## src/rtl/mips_multicycle_control.sv

```systemverilog
// ============================================================================
// Module : mips_multicycle_control
// Brief  : Main control FSM for the multicycle MIPS datapath.
// Rev    : 1.0
// ============================================================================
`default_nettype none

module mips_multicycle_control #(
    parameter int CNT_WIDTH = 16
) (
    input  logic                 clk,
    input  logic                 rst,
    input  logic [5:0]           opcode,
    input  logic                 mem_ready,
    output logic                 pc_write,
    output logic                 pc_write_cond,
    output logic                 iord,
    output logic                 mem_read,
    output logic                 mem_write,
    output logic                 ir_write,
    output logic                 mem_to_reg,
    output logic                 reg_dst,
    output logic                 reg_write,
    output logic                 alu_src_a,
    output logic [1:0]           alu_src_b,
    output logic [1:0]           alu_op,
    output logic [1:0]           pc_source,
    output logic [3:0]           state,
    output logic                 illegal_op,
    output logic [CNT_WIDTH-1:0] instr_count
);

    typedef enum logic [3:0] {
        S_FETCH  = 4'd0,
        S_DECODE = 4'd1,
        S_MEMADR = 4'd2,
        S_MEMRD  = 4'd3,
        S_MEMWB  = 4'd4,
        S_MEMWR  = 4'd5,
        S_EXEC   = 4'd6,
        S_RWB    = 4'd7,
        S_BRANCH = 4'd8,
        S_JUMP   = 4'd9
    } state_t;

    localparam logic [5:0] C_OP_RTYPE = 6'b000000;
    localparam logic [5:0] C_OP_LW    = 6'b100011;
    localparam logic [5:0] C_OP_SW    = 6'b101011;
    localparam logic [5:0] C_OP_BEQ   = 6'b000100;
    localparam logic [5:0] C_OP_J     = 6'b000010;

    state_t                 r_state;
    state_t                 w_next;
    logic                   r_illegal;
    logic                   w_illegal;
    logic                   w_retire;
    logic [CNT_WIDTH-1:0]   r_count;

    always_ff @(posedge clk) begin
        if (rst) begin
            r_state   <= S_FETCH;
            r_illegal <= 1'b0;
            r_count   <= '0;
        end else begin
            r_state   <= w_next;
            r_illegal <= w_illegal;
            if (w_retire) begin
                r_count <= r_count + 1'b1;
            end
        end
    end

    always_comb begin
        w_next        = r_state;
        w_illegal     = 1'b0;
        w_retire      = 1'b0;
        pc_write      = 1'b0;
        pc_write_cond = 1'b0;
        iord          = 1'b0;
        mem_read      = 1'b0;
        mem_write     = 1'b0;
        ir_write      = 1'b0;
        mem_to_reg    = 1'b0;
        reg_dst       = 1'b0;
        reg_write     = 1'b0;
        alu_src_a     = 1'b0;
        alu_src_b     = 2'b00;
        alu_op        = 2'b00;
        pc_source     = 2'b00;
        case (r_state)
            S_FETCH: begin
                mem_read  = 1'b1;
                alu_src_b = 2'b01;
                ir_write  = mem_ready;
                pc_write  = mem_ready;
                if (mem_ready) w_next = S_DECODE;
            end
            S_DECODE: begin
                alu_src_b = 2'b11;
                case (opcode)
                    C_OP_LW, C_OP_SW: w_next = S_MEMADR;
                    C_OP_RTYPE:       w_next = S_EXEC;
                    C_OP_BEQ:         w_next = S_BRANCH;
                    C_OP_J:           w_next = S_JUMP;
                    default: begin
                        w_next    = S_FETCH;
                        w_illegal = 1'b1;
                    end
                endcase
            end
            S_MEMADR: begin
                alu_src_a = 1'b1;
                alu_src_b = 2'b10;
                // Only lw/sw reach here; anything not lw is treated as the store.
                w_next    = (opcode == C_OP_LW) ? S_MEMRD : S_MEMWR;
            end
            S_MEMRD: begin
                mem_read = 1'b1;
                iord     = 1'b1;
                if (mem_ready) w_next = S_MEMWB;
            end
            S_MEMWB: begin
                reg_write  = 1'b1;
                mem_to_reg = 1'b1;
                w_next     = S_FETCH;
                w_retire   = 1'b1;
            end
            S_MEMWR: begin
                mem_write = 1'b1;
                iord      = 1'b1;
                if (mem_ready) begin
                    w_next   = S_FETCH;
                    w_retire = 1'b1;
                end
            end
            S_EXEC: begin
                alu_src_a = 1'b1;
                alu_op    = 2'b10;
                w_next    = S_RWB;
            end
            S_RWB: begin
                reg_write = 1'b1;
                reg_dst   = 1'b1;
                w_next    = S_FETCH;
                w_retire  = 1'b1;
            end
            S_BRANCH: begin
                alu_src_a     = 1'b1;
                alu_op        = 2'b01;
                pc_write_cond = 1'b1;
                pc_source     = 2'b01;
                w_next        = S_FETCH;
                w_retire      = 1'b1;
            end
            S_JUMP: begin
                pc_write  = 1'b1;
                pc_source = 2'b10;
                w_next    = S_FETCH;
                w_retire  = 1'b1;
            end
            default: w_next = S_FETCH;
        endcase
    end

    assign state       = r_state;
    assign illegal_op  = r_illegal;
    assign instr_count = r_count;

endmodule

`default_nettype wire
```

## config.mk

```make
export PLATFORM = ihp-sg13g2
export DESIGN_NAME = mips_multicycle_control
export DESIGN_NICKNAME = d
export VERILOG_FILES = /design/src/rtl/mips_multicycle_control.sv
export SDC_FILE = /design/constraint.sdc
export NUM_CORES = 1
export LEC_CHECK = 0
export BUFFER_PORTS_ARGS = -buffer_cell sg13g2_buf_2
export CORE_MARGIN = 20
export CORE_UTILIZATION = 53
export DETAILED_ROUTE_END_ITERATION = 16
export GPL_TIMING_DRIVEN = 0
export PLACE_DENSITY = 0.82
export RECOVER_POWER = 25
export SYNTH_ARGS = -nofsm -noshare
export SYNTH_HDL_FRONTEND = slang
export SYNTH_SLANG_ARGS = --single-unit
```

## constraint.sdc

```tcl
create_clock -name clk -period 1.2 [get_ports clk]
set_input_delay 0.12 -clock clk [delete_from_list [all_inputs] [get_ports clk]]
set_output_delay 0.12 -clock clk [all_outputs]
set_load 0.02 [all_outputs]
```

; ---- Word level (Yosys, flattened, before mapping)
; Cells that the tools add are included.
; W data, S select, Z words.
[totals]
regBits = 21
in_bits = 9
out_inout_bits = 37
word_cells = 54
[classes]
n_addsub = 1
n_eq_ne = 16
muxes = 22
bitwise = 1
n_reduce_logical = 11
[op_table]
columns = op, n
row1 = $pmux W4 S6, 1
row2 = $add A16 B1 Y16 const B, 1
row3 = $eq A4 B3 Y1 const B, 4
row4 = $pmux W4 S4, 1
row5 = $eq A6 B6 Y1 const B, 2
row6 = $mux W4, 3
row7 = $mux W1, 11
row8 = $reduce_or A2 Y1, 5
row9 = $eq A4 B2 Y1 const B, 2
row10 = $eq A4 B4 Y1 const B, 2
row11 = $pmux W2 S2, 2
row12 = $eq A6 B2 Y1 const B, 1
row13 = $eq A6 B3 Y1 const B, 1
row14 = $logic_not A6 Y1, 1
row15 = $ne A2 B2 Y1 const B, 3
row16 = $pmux W2 S3, 1
row17 = $reduce_or A5 Y1, 1
row18 = $eq A4 B1 Y1 const B, 1
row19 = $logic_not A4 Y1, 1
row20 = $pmux W1 S2, 2
row21 = $reduce_or A4 Y1, 1
row22 = $mux W3, 1
row23 = $reduce_and A3 Y1, 1
row24 = $reduce_or A3 Y1, 1
row25 = $not A1 Y1, 1

; ---- Depth between registers and ports, before layout
; Gate-level depths: netlist of the first run.
[depth]
word_depth = 4
ltp_mapped = 6
ltp_nobuf = 5

; ---- Least setup slack after synthesis of the first run
; Ideal clock, no wire load.
[synth_timing]
path_kind = register to register
startpoint = reg r_count[4], in the netlist instr_count[4]
endpoint = reg r_count[14], in the netlist instr_count[14]
setup_time_ps = 124
arrival_ps = 964
setup_slack_ps = 111
path_stages_with_launch = 6
cell_sequence = dfrbpq_1 nand4_1 nor3_2 nand2_2 or4_1 a21oi_2
[synth_via]
elab_chain_cells = 1
[synth_lines]
columns = item, line
row1 = start: declaration, 57  ; logic [CNT_WIDTH-1:0] r_count;
row2 = start signal: assignment, 68  ; r_count <= r_count + 1'b1;
row3 = $add A16 B1 Y16, 68
; Every way passes these cells.
; A chain may end at the register's enable or synchronous reset.

; ---- Worst setup path after layout of the first run
[layout_timing]
startpoint = reg r_state[1], in the netlist state[1]
endpoint = reg r_count[6], in the netlist instr_count[6]
[layout_via]
elab_chain_cells = 3
word_cells_on_any_way = 7
classes_between = eq/ne: 5 / mux: 1 / reduce/logical: 1
[layout_lines]
columns = item, line
row1 = start: declaration, 52  ; state_t r_state;
row2 = start signal: assignment, 65  ; r_state <= w_next;
row3 = $eq A4 B4 Y1 / $eq A4 B3 Y1 (equally long branches), 90  ; case (r_state)
row4 = $reduce_or A4 Y1 (no source line), n/a
row5 = $pmux W1 S2 (*), 90
; Every way passes the cells marked *; elsewhere a longest branch is shown, timed or not.

==> reports/metrics.yaml, run 1 <==
floorplan:
  rows: 17
  core_area_um2: 4380
  taps: 0
  die_w_um: 108
  die_h_um: 108
  start_util_pct: 56.7
  die_area_um2: 11800
  boundaryPins: 46
power_and_ir_drop:
  p_int_mw: 1.28
  ir_drop_mv: 5.20
  switching_power_mw: 0.422
  leakage_nw: 82.0
  p_sw_share_pct: 24.8
  comb_power_share_pct: 27.0
  finalPower_mw: 1.70
  power.density_nw_per_um2: 495
  p_clk_share_pct: 14.4
  pwr-share-seq_pct: 58.6
worst_hold_path:
  hold_class: "in2reg"
layout:
  utilization_pct: 78.5
  multiInputGateArea_um2: 1330
  final-seq-area_um2: 1040
  fillCellCount: 191
  fin_nets: 277
  drive_gt1_share_pct: 32.7
  num_antenna_cells: 0
  area_growth_pct: 38.3
sta:
  drv_fanout: 0
  setup_ws_ns: 0.0322
  maxSlewViolCount: 0
  relSlewSlack_pct: 90.6
  period_share_pct: 97.3
  timing.final.crit_period_ns: 1.17
  fin_skew_ns: 0.00521
  whs_ns: 0.0822
  max_freq_mhz: 856
  rsz0062_at_grt: "true"
  hold_viol: 0
  worst_slew_pin_slew_ns: 0.235
  fin_tns_setup_ns: 0
  setup_viol: 0
logic_synthesis:
  syn_avg_cell_area_um2: 14.1
  yosysUniqueCellTypes: 32
  ys_warn_count: 1
  synthCells: 176
  syn_area_um2: 2480
  synth_top_area_share_pct: 41.4
  synth_seq_area_share_pct: 41.4
  yosys-top-cells-area: "dfrbpq_1 (41%), o21ai_1 (7.3%), a21oi_1 (5.5%)"
  yosysTopAreaCell: "dfrbpq_1"
  synth_seq_cells: 21
clock_network:
  cts_tree: "built"
  htree_levels: 2
  clock_latency_ns: 0.20
  clock-root-buffer: "buf_2"
  clkSlewWorstSetupHoldPaths_ns: 0.07
  cts_buffers: 5
  clkSinkCount: 21
  cts.path.max_buffers: 2
  cts_hold_buf: 0
global_route:
  antenna_found_initial: 0
  grt_max_degree: 9
  grtUsageTotal_pct: 6.75
  grt.overflow.total: 0
  grt_pass1_vias: 1437
  grt_pass1_wl_um: 8970
setup_path:
  crit_required_ns: 1.27
  crit_arrival_ns: 1.24
  reg2reg_slack_ns: 0.03
  cp-end-kind: "flip-flop"
  cp_max_fo: 8
  crit_type: "reg2reg"
  startpoint_type: "flip-flop"
route:
  routed_wl_um: 6040
  dr_total_vias: 1523
  via_per_inst: 5.66
  drtPass1Iterations: 4
  wl_per_cell_um: 22.5
  drtIter0Drc: 95
  antenna_left: 0
  drcViolationCount: 0
place:
  hpwlAfterDp_um: 4430
  pre_cts_slack_ns: -0.0591
  place_congestion: 0.531
  numPortBuffers: 45
job:
  maxCapViolCount: 0
status:
  status: "complete, no violations"
## through the flow
stage                     cells  cell area, um^2
after floorplan             196             2630
after global placement      241             3040
after detailed placement    249             3100
after CTS                   264             3240
after global routing        269             3440
final                       269             3440
## layer usage
layer | up-vias | GRT usage [%] | wire, um
Metal1 | 782 | - | -
Metal2 | 684 | 18.2 | 3320
Metal3 | 57 | 9.92 | 2420
Metal4 | 0 | 0 | 294
Metal5 | - | 0 | 0
## flip-flops by register name (all words and copies together) (netlist names)
register / cells
instr_count: 16
state: 4
illegal_op: 1
## critical path: stages, from the launching register on
cell,delay (ns)
dfrbpq_2,0.22
o21ai_1,0.17
a21oi_2,0.11
o21ai_1,0.12
buf_2,0.12
buf_4,0.12
o21ai_1,0.09
a21oi_1,0.09
## power groups by stage
stage / logic (mW) / clock network [mW] / registers [mW]
after global routing: 0.502 / 0.283 / 0.998
after global placement: 0.345 / 0 / 1.01
after detailed placement: 0.355 / 0 / 1.01
after CTS: 0.380 / 0.256 / 0.994
after floorplan: 0.220 / 0 / 1.02
final: 0.459 / 0.245 / 0.998
## area by class of cell
class | instances | share of cell area (%)
multi-input combinational | 127 | 38.8
clock inverter | 3 | 0.475
sequential | 21 | 30.3
buffer | 11 | 3.91
clock buffer | 5 | 1.32
tie | 21 | 4.44
inverter | 16 | 2.59
timing repair buffer | 65 | 18.2
## placed cells by master (no fill, tap or decap), types with 2 or more instances in the layout
cell and count:
buf_2 50, buf_1 21, tiehi 21, o21ai_1 20, inv_1 18, a21oi_1 15, dfrbpq_1 15, nor2_1 12
nand3_1 8, or3_1 8, nor3_1 7, buf_8 6, nor3_2 6, or2_1 6, dfrbpq_2 6, nand4_1 5
nor2_2 4, nand2_2 4, xnor2_1 4, buf_4 4, nor2b_2 3, nand2_1 3, nand2b_1 2, nand2b_2 2
a21oi_2 2, and3_1 2, nor2b_1 2, mux2_1 2, nor4_1 2, nand3b_1 2
## synthesized netlist by cell type (all sizes together)
cell    number
a21o         1
inv         16
and4         1
or3          8
nor2b        5
tiehi        1
or4          1
nor3        13
nand2        7
and2         1
xnor2        4
nand2b       4
dfrbpq      21
nand3        8
mux2         2
nand4        5
a21oi       17
a22oi        1
o21ai       20
nand3b       2
xor2         1
nor2        16
or2          6
nor4         2
and3         2
buf         11
## path summary, 6_finish.rpt
path,from,end,depth (start not counted)
max,state[1]$_SDFFE_PP0P_,instr_count[6]$_SDFFE_PP0P_,7
min,opcode[4],state[3]$_SDFFE_PP0P_,2
min reg2reg,instr_count[10]$_SDFFE_PP0P_,instr_count[10]$_SDFFE_PP0P_,2
max reg2reg,state[1]$_SDFFE_PP0P_,instr_count[6]$_SDFFE_PP0P_,7
## logic make-up after synthesis
logic type	share of synthesized area [%]
flops	41.4
compound gates	14.9
other cells	0.292
simple gates	31.8
xor+xnor	2.92
buf+inv	7.23
mux	1.46
## repair_timing
| action | 4_1_cts | 5_1_grt |
|---|---|---|
| hold endpoints to repair | 0 | 0 |
| endpoints found under the setup margin | 21 | 26 |
| pin swaps | 2 | 3 |
| setup buffers | 7 | 5 |
| gates resized for setup | 12 | 29 |
(Power assumes the default switching activity.)
==> run 2: changes to the inputs <==
CORE_UTILIZATION = 47   (was 53)
PLACE_DENSITY = 0.77   (was 0.82)
clock period = 1 ns   (was 1.2 ns; I/O delays follow)
==> run 2 against run 1 <==
Against the previous run: the run now ends with negative setup slack unresolved; worst hold slack got worse by 0.028 ns; fmax decreased by 3.3%; largest power group unchanged; critical path depth unchanged; flip-flop and latch count unchanged; critical path type unchanged; global-route usage increased by 1.8 points; clock power increased by 62%; clock skew increased by 0.00093 ns; clock-buffer cell count unchanged; cell count increased by 12%; die area increased by 8.0%; setup slack got worse by 0.24 ns.
==> reports/metrics.yaml, run 2 (synthesis results as in run 1) <==
global_route:
  grt_pass1_vias: 1706
  grt_pass1_wl_um: 11800
  grtUsageTotal_pct: 8.56
  antenna_found_initial: 0
  grt_max_degree: 9
  grt.overflow.total: 0
sta:
  fin_tns_setup_ns: -3.45
  relSlewSlack_pct: 92.7
  setup_ws_ns: -0.207
  timing.final.crit_period_ns: 1.21
  worst_slew_pin_slew_ns: 0.182
  drv_fanout: 0
  max_freq_mhz: 828
  setup_viol: 31
  fin_skew_ns: 0.00614
  rsz0062_at_grt: "true"
  maxSlewViolCount: 0
  hold_viol: 0
  period_share_pct: 121
  whs_ns: 0.0537
floorplan:
  start_util_pct: 50.4
  die_area_um2: 12700
  boundaryPins: 46
  die_w_um: 113
  die_h_um: 113
  core_area_um2: 4930
  taps: 0
  rows: 18
route:
  routed_wl_um: 8610
  antenna_left: 0
  wl_per_cell_um: 28.6
  drtPass1Iterations: 4
  drcViolationCount: 0
  via_per_inst: 6.09
  drtIter0Drc: 240
  dr_total_vias: 1834
status:
  failed_checks: "negative setup slack"
  status: "complete, but fails checks"
clock_network:
  clock_latency_ns: 0.19
  cts_hold_buf: 0
  htree_levels: 2
  cts_tree: "built"
  cts_buffers: 5
  clock-root-buffer: "buf_4"
  clkSlewWorstSetupHoldPaths_ns: 0.05
  clkSinkCount: 21
  cts.path.max_buffers: 2
setup_path:
  cp_num_buf_inv: 2
  crit_chain: "buf_8 -> buf_16 -> xor2_1 -> o21ai_1 -> nand2_2 -> o21ai_1 -> a21oi_2"
  cp_max_fo: 7
  cpPeakStageDelay_ns: 0.22
  crit_family: "compound AO/OA/AOI/OAI gates"
  crit_type: "reg2reg"
  crit_required_ns: 1.07
  cp-end-kind: "flip-flop"
  crit_arrival_ns: 1.28
  startpoint_type: "flip-flop"
  critPathSlowestCell: "dfrbpq_2"
  path_common_cell: "o21ai_1"
place:
  numPortBuffers: 45
  placedInstanceArea_um2: 3110
  place_congestion: 0.477
  hpwlAfterDp_um: 4290
layout:
  stdcell_area_um2: 4030
  largest_reg_flops: 16
  final_common_cell: "buf_2"
  drive_gt1_share_pct: 40.5
  mostFrequentLayoutCells: "buf_2 (48), buf_1 (40), tiehi (21)"
  fin_nets: 309
  area_growth_pct: 62.1
  num_antenna_cells: 0
power_and_ir_drop:
  ir_drop_mv: 8.48
  leakage_nw: 94.9
  power.density_nw_per_um2: 609
  finalPower_mw: 2.45
worst_hold_path:
  hold_class: "in2reg"
job:
  maxCapViolCount: 0
run 2: changes by cell type in the layout (fill, tap and decap cells not counted), sizes merged:
cell,delta
buf,+32
run 2: path summary, 6_finish.rpt:
kind,from,endpoint,slack [ns],depth (start not counted)
worst max register to register,state[0]$_SDFFE_PP0P_,state[1]$_SDFFE_PP0P_,-0.21,7
worst min register to register,instr_count[2]$_SDFFE_PP0P_,instr_count[2]$_SDFFE_PP0P_,0.33,2
worst max-delay path,state[0]$_SDFFE_PP0P_,state[1]$_SDFFE_PP0P_,-0.21,7
worst min-delay path,opcode[4],state[3]$_SDFFE_PP0P_,0.05,2
run 2: area by class of cell:
class	instances	area (um^2)
clock inverter	3	16.3
multi-input combinational	127	1400
fill	184	905
clock buffer	5	72.6
timing repair buffer	98	1100
inverter	16	98.0
tie	21	152
sequential	21	1050
buffer	10	129
run 2: what timing repair did:
action                     in CTS  in global routing
resized for setup              58                 31
cloned                          0                  0
pin swaps                      39                 30
setup buffers                  39                 14
setup endpoints to repair      34                 37
run 2: layer usage:
layer / routed length, um / share of wire (%) / GRT usage [%] / up-vias
Metal3: 3240 / 38 / 11.6 / 150
Metal2: 4200 / 49 / 23.4 / 828
Metal1: - / - / - / 854
Metal4: 1170 / 14 / 1.08 / 2
Metal5: 6 / 0.070 / 0 / -
run 2: where the power goes:
part           switching, mW  total [mW]  internal (mW)
Sequential            0.0257        1.21           1.18
Combinational          0.420       0.852          0.432
Clock                  0.202       0.396          0.193
run 2: metrics by stage:
stage,setup slack [ns],std cells,util (%)
2_1_floorplan,-0.0101,196,-
3_3_place_gp,-0.0963,241,61.9
3_5_place_dp,-0.250,249,63.1
4_1_cts,-0.0663,294,79.4
5_1_grt,-0.250,301,81.6
6_report,-0.207,301,81.6
==> run 3: changes to the inputs <==
PLACE_DENSITY = unset   (was 0.77)
PLACE_DENSITY_LB_ADDON = 0.25   (was unset)
==> run 3 against run 2 <==
Against the previous run: the flow still finishes with violations (negative setup slack); setup slack improved by 0.096 ns; sequential power about the same; routed wire length decreased by 30%; die area unchanged; design area decreased by 7.8%; critical path depth decreased by 1; fmax increased by 8.6%; utilization decreased by 6.4 points; critical path type is now reg2out; critical endpoint is now pc_write; largest power group unchanged.
==> reports/metrics.yaml, run 3 (synthesis results as in run 1) <==
route:
  dr_wl_metal4_um: 180
  wl_per_cell_um: 21.3
  wl_metal3_um: 2610
  dr_total_vias: 1541
  drtPass1Iterations: 4
  drcViolationCount: 0
  via_per_inst: 5.48
  drtIter0Drc: 98
  routed_wl_um: 5990
  wl_metal2_um: 3200
  antenna_left: 0
sta:
  max_freq_mhz: 900
  relSlewSlack_pct: 93.4
  worst_slew_pin_slew_ns: 0.166
  period_share_pct: 111
  rsz0062_at_grt: "true"
  maxSlewViolCount: 0
  fin_tns_setup_ns: -1.89
  fin_skew_ns: 0.00550
  timing.final.crit_period_ns: 1.11
  hold_viol: 0
  setup_ws_ns: -0.111
  setup_viol: 32
  drv_fanout: 0
floorplan:
  taps: 0
  die_area_um2: 12700
  boundaryPins: 46
  core_area_um2: 4930
  start_util_pct: 50.4
  rows: 18
  die_h_um: 113
  die_w_um: 113
setup_path:
  cpPeakStageDelay_ns: 0.22
  critPathSlowestCell: "dfrbpq_2"
  crit_family: "simple AND/OR/NAND/NOR gates"
  crit_chain: "buf_8 -> buf_16 -> nor2b_2 -> nor2b_2 -> or2_1 -> buf_8"
  startpoint_type: "flip-flop"
  cp-end-kind: "output port"
  cp_max_fo: 6
  cp_num_buf_inv: 3
  crit_required_ns: 0.90
  crit_type: "reg2out"
  crit_arrival_ns: 1.01
clock_network:
  htree_levels: 2
  clkSinkCount: 21
  clock-root-buffer: "buf_4"
  cts_hold_buf: 0
  clock_latency_ns: 0.19
  cts_buffers: 5
  cts.path.max_buffers: 2
  clkSlewWorstSetupHoldPaths_ns: 0.04
  cts_tree: "built"
global_route:
  grt_pass1_vias: 1466
  grt.overflow.total: 0
  antenna_found_initial: 0
  grt_max_degree: 9
  grtUsageTotal_pct: 6.62
  grt_pass1_wl_um: 9310
power_and_ir_drop:
  finalPower_mw: 2.25
  power.density_nw_per_um2: 606
  leakage_nw: 106
  ir_drop_mv: 5.80
layout:
  fin_nets: 289
  mostFrequentLayoutCells: "buf_2 (47), buf_1 (26), tiehi (21)"
  largest_reg_flops: 16
  num_antenna_cells: 0
  drive_gt1_share_pct: 35.6
  final_common_cell: "buf_2"
  area_growth_pct: 49.4
status:
  failed_checks: "negative setup slack"
  status: "complete, but fails checks"
worst_hold_path:
  hold_class: "in2reg"
place:
  hpwlAfterDp_um: 4290
  place_congestion: 0.569
  numPortBuffers: 45
job:
  maxCapViolCount: 0
[run 3: path summary, 6_finish.rpt]
| check | slack [ns] | from | depth (start not counted) | end |
|---|---|---|---|---|
| worst min register to register | 0.33 | instr_count[10]$_SDFFE_PP0P_ | 2 | instr_count[10]$_SDFFE_PP0P_ |
| worst min-delay path | 0.06 | opcode[4] | 2 | state[3]$_SDFFE_PP0P_ |
| worst max register to register | -0.10 | state[1]$_SDFFE_PP0P_ | 8 | state[2]$_SDFFE_PP0P_ |
| worst max-delay path | -0.11 | state[0]$_SDFFE_PP0P_ | 6 | pc_write |
[run 3: what timing repair did]
| item | in CTS | in global routing |
|---|---|---|
| pin swaps | 22 | 15 |
| hold endpoints to repair | 0 | 0 |
| resized for setup | 38 | 14 |
| setup buffers | 19 | 5 |
| cloned | 0 | 0 |
| endpoints found under the setup margin | 31 | 35 |
[run 3: metal layers]
metal	GRT usage (%)	vias up	part of all wire [%]
Metal1	-	808	-
Metal2	17.8	692	53
Metal3	9.74	41	43
Metal4	0	0	3.0
Metal5	0	-	0
[run 3: cell type report]
type | instances | area [um^2]
repair buffers | 77 | 858
fillers | 221 | 1220
multi-input cells | 127 | 1360
clock buffers | 5 | 72.6
flip-flops and latches | 21 | 1040
inverters | 16 | 88.9
plain buffers | 11 | 114
tie cells | 21 | 152
clock inverters | 3 | 16.3
[run 3: per-stage QoR]
stage	hold WS, ns	std cells	area (um^2)	utilization [%]	worst slack [ns]
2_1_floorplan	0.160	196	2640	-	-0.0101
3_3_place_gp	0.254	241	3050	61.9	-0.111
3_5_place_dp	0.254	249	3110	63.1	-0.240
4_1_cts	0.0485	276	3580	72.5	-0.0982
5_1_grt	0.0519	281	3710	75.2	-0.183
6_report	0.0579	281	3710	75.2	-0.111
[run 3: where the power goes]
group | total [mW] | internal (mW) | switching (mW)
Combinational | 0.664 | 0.327 | 0.337
Clock | 0.383 | 0.193 | 0.190
Sequential | 1.20 | 1.18 | 0.0225
Total | 2.25 | 1.70 | 0.550
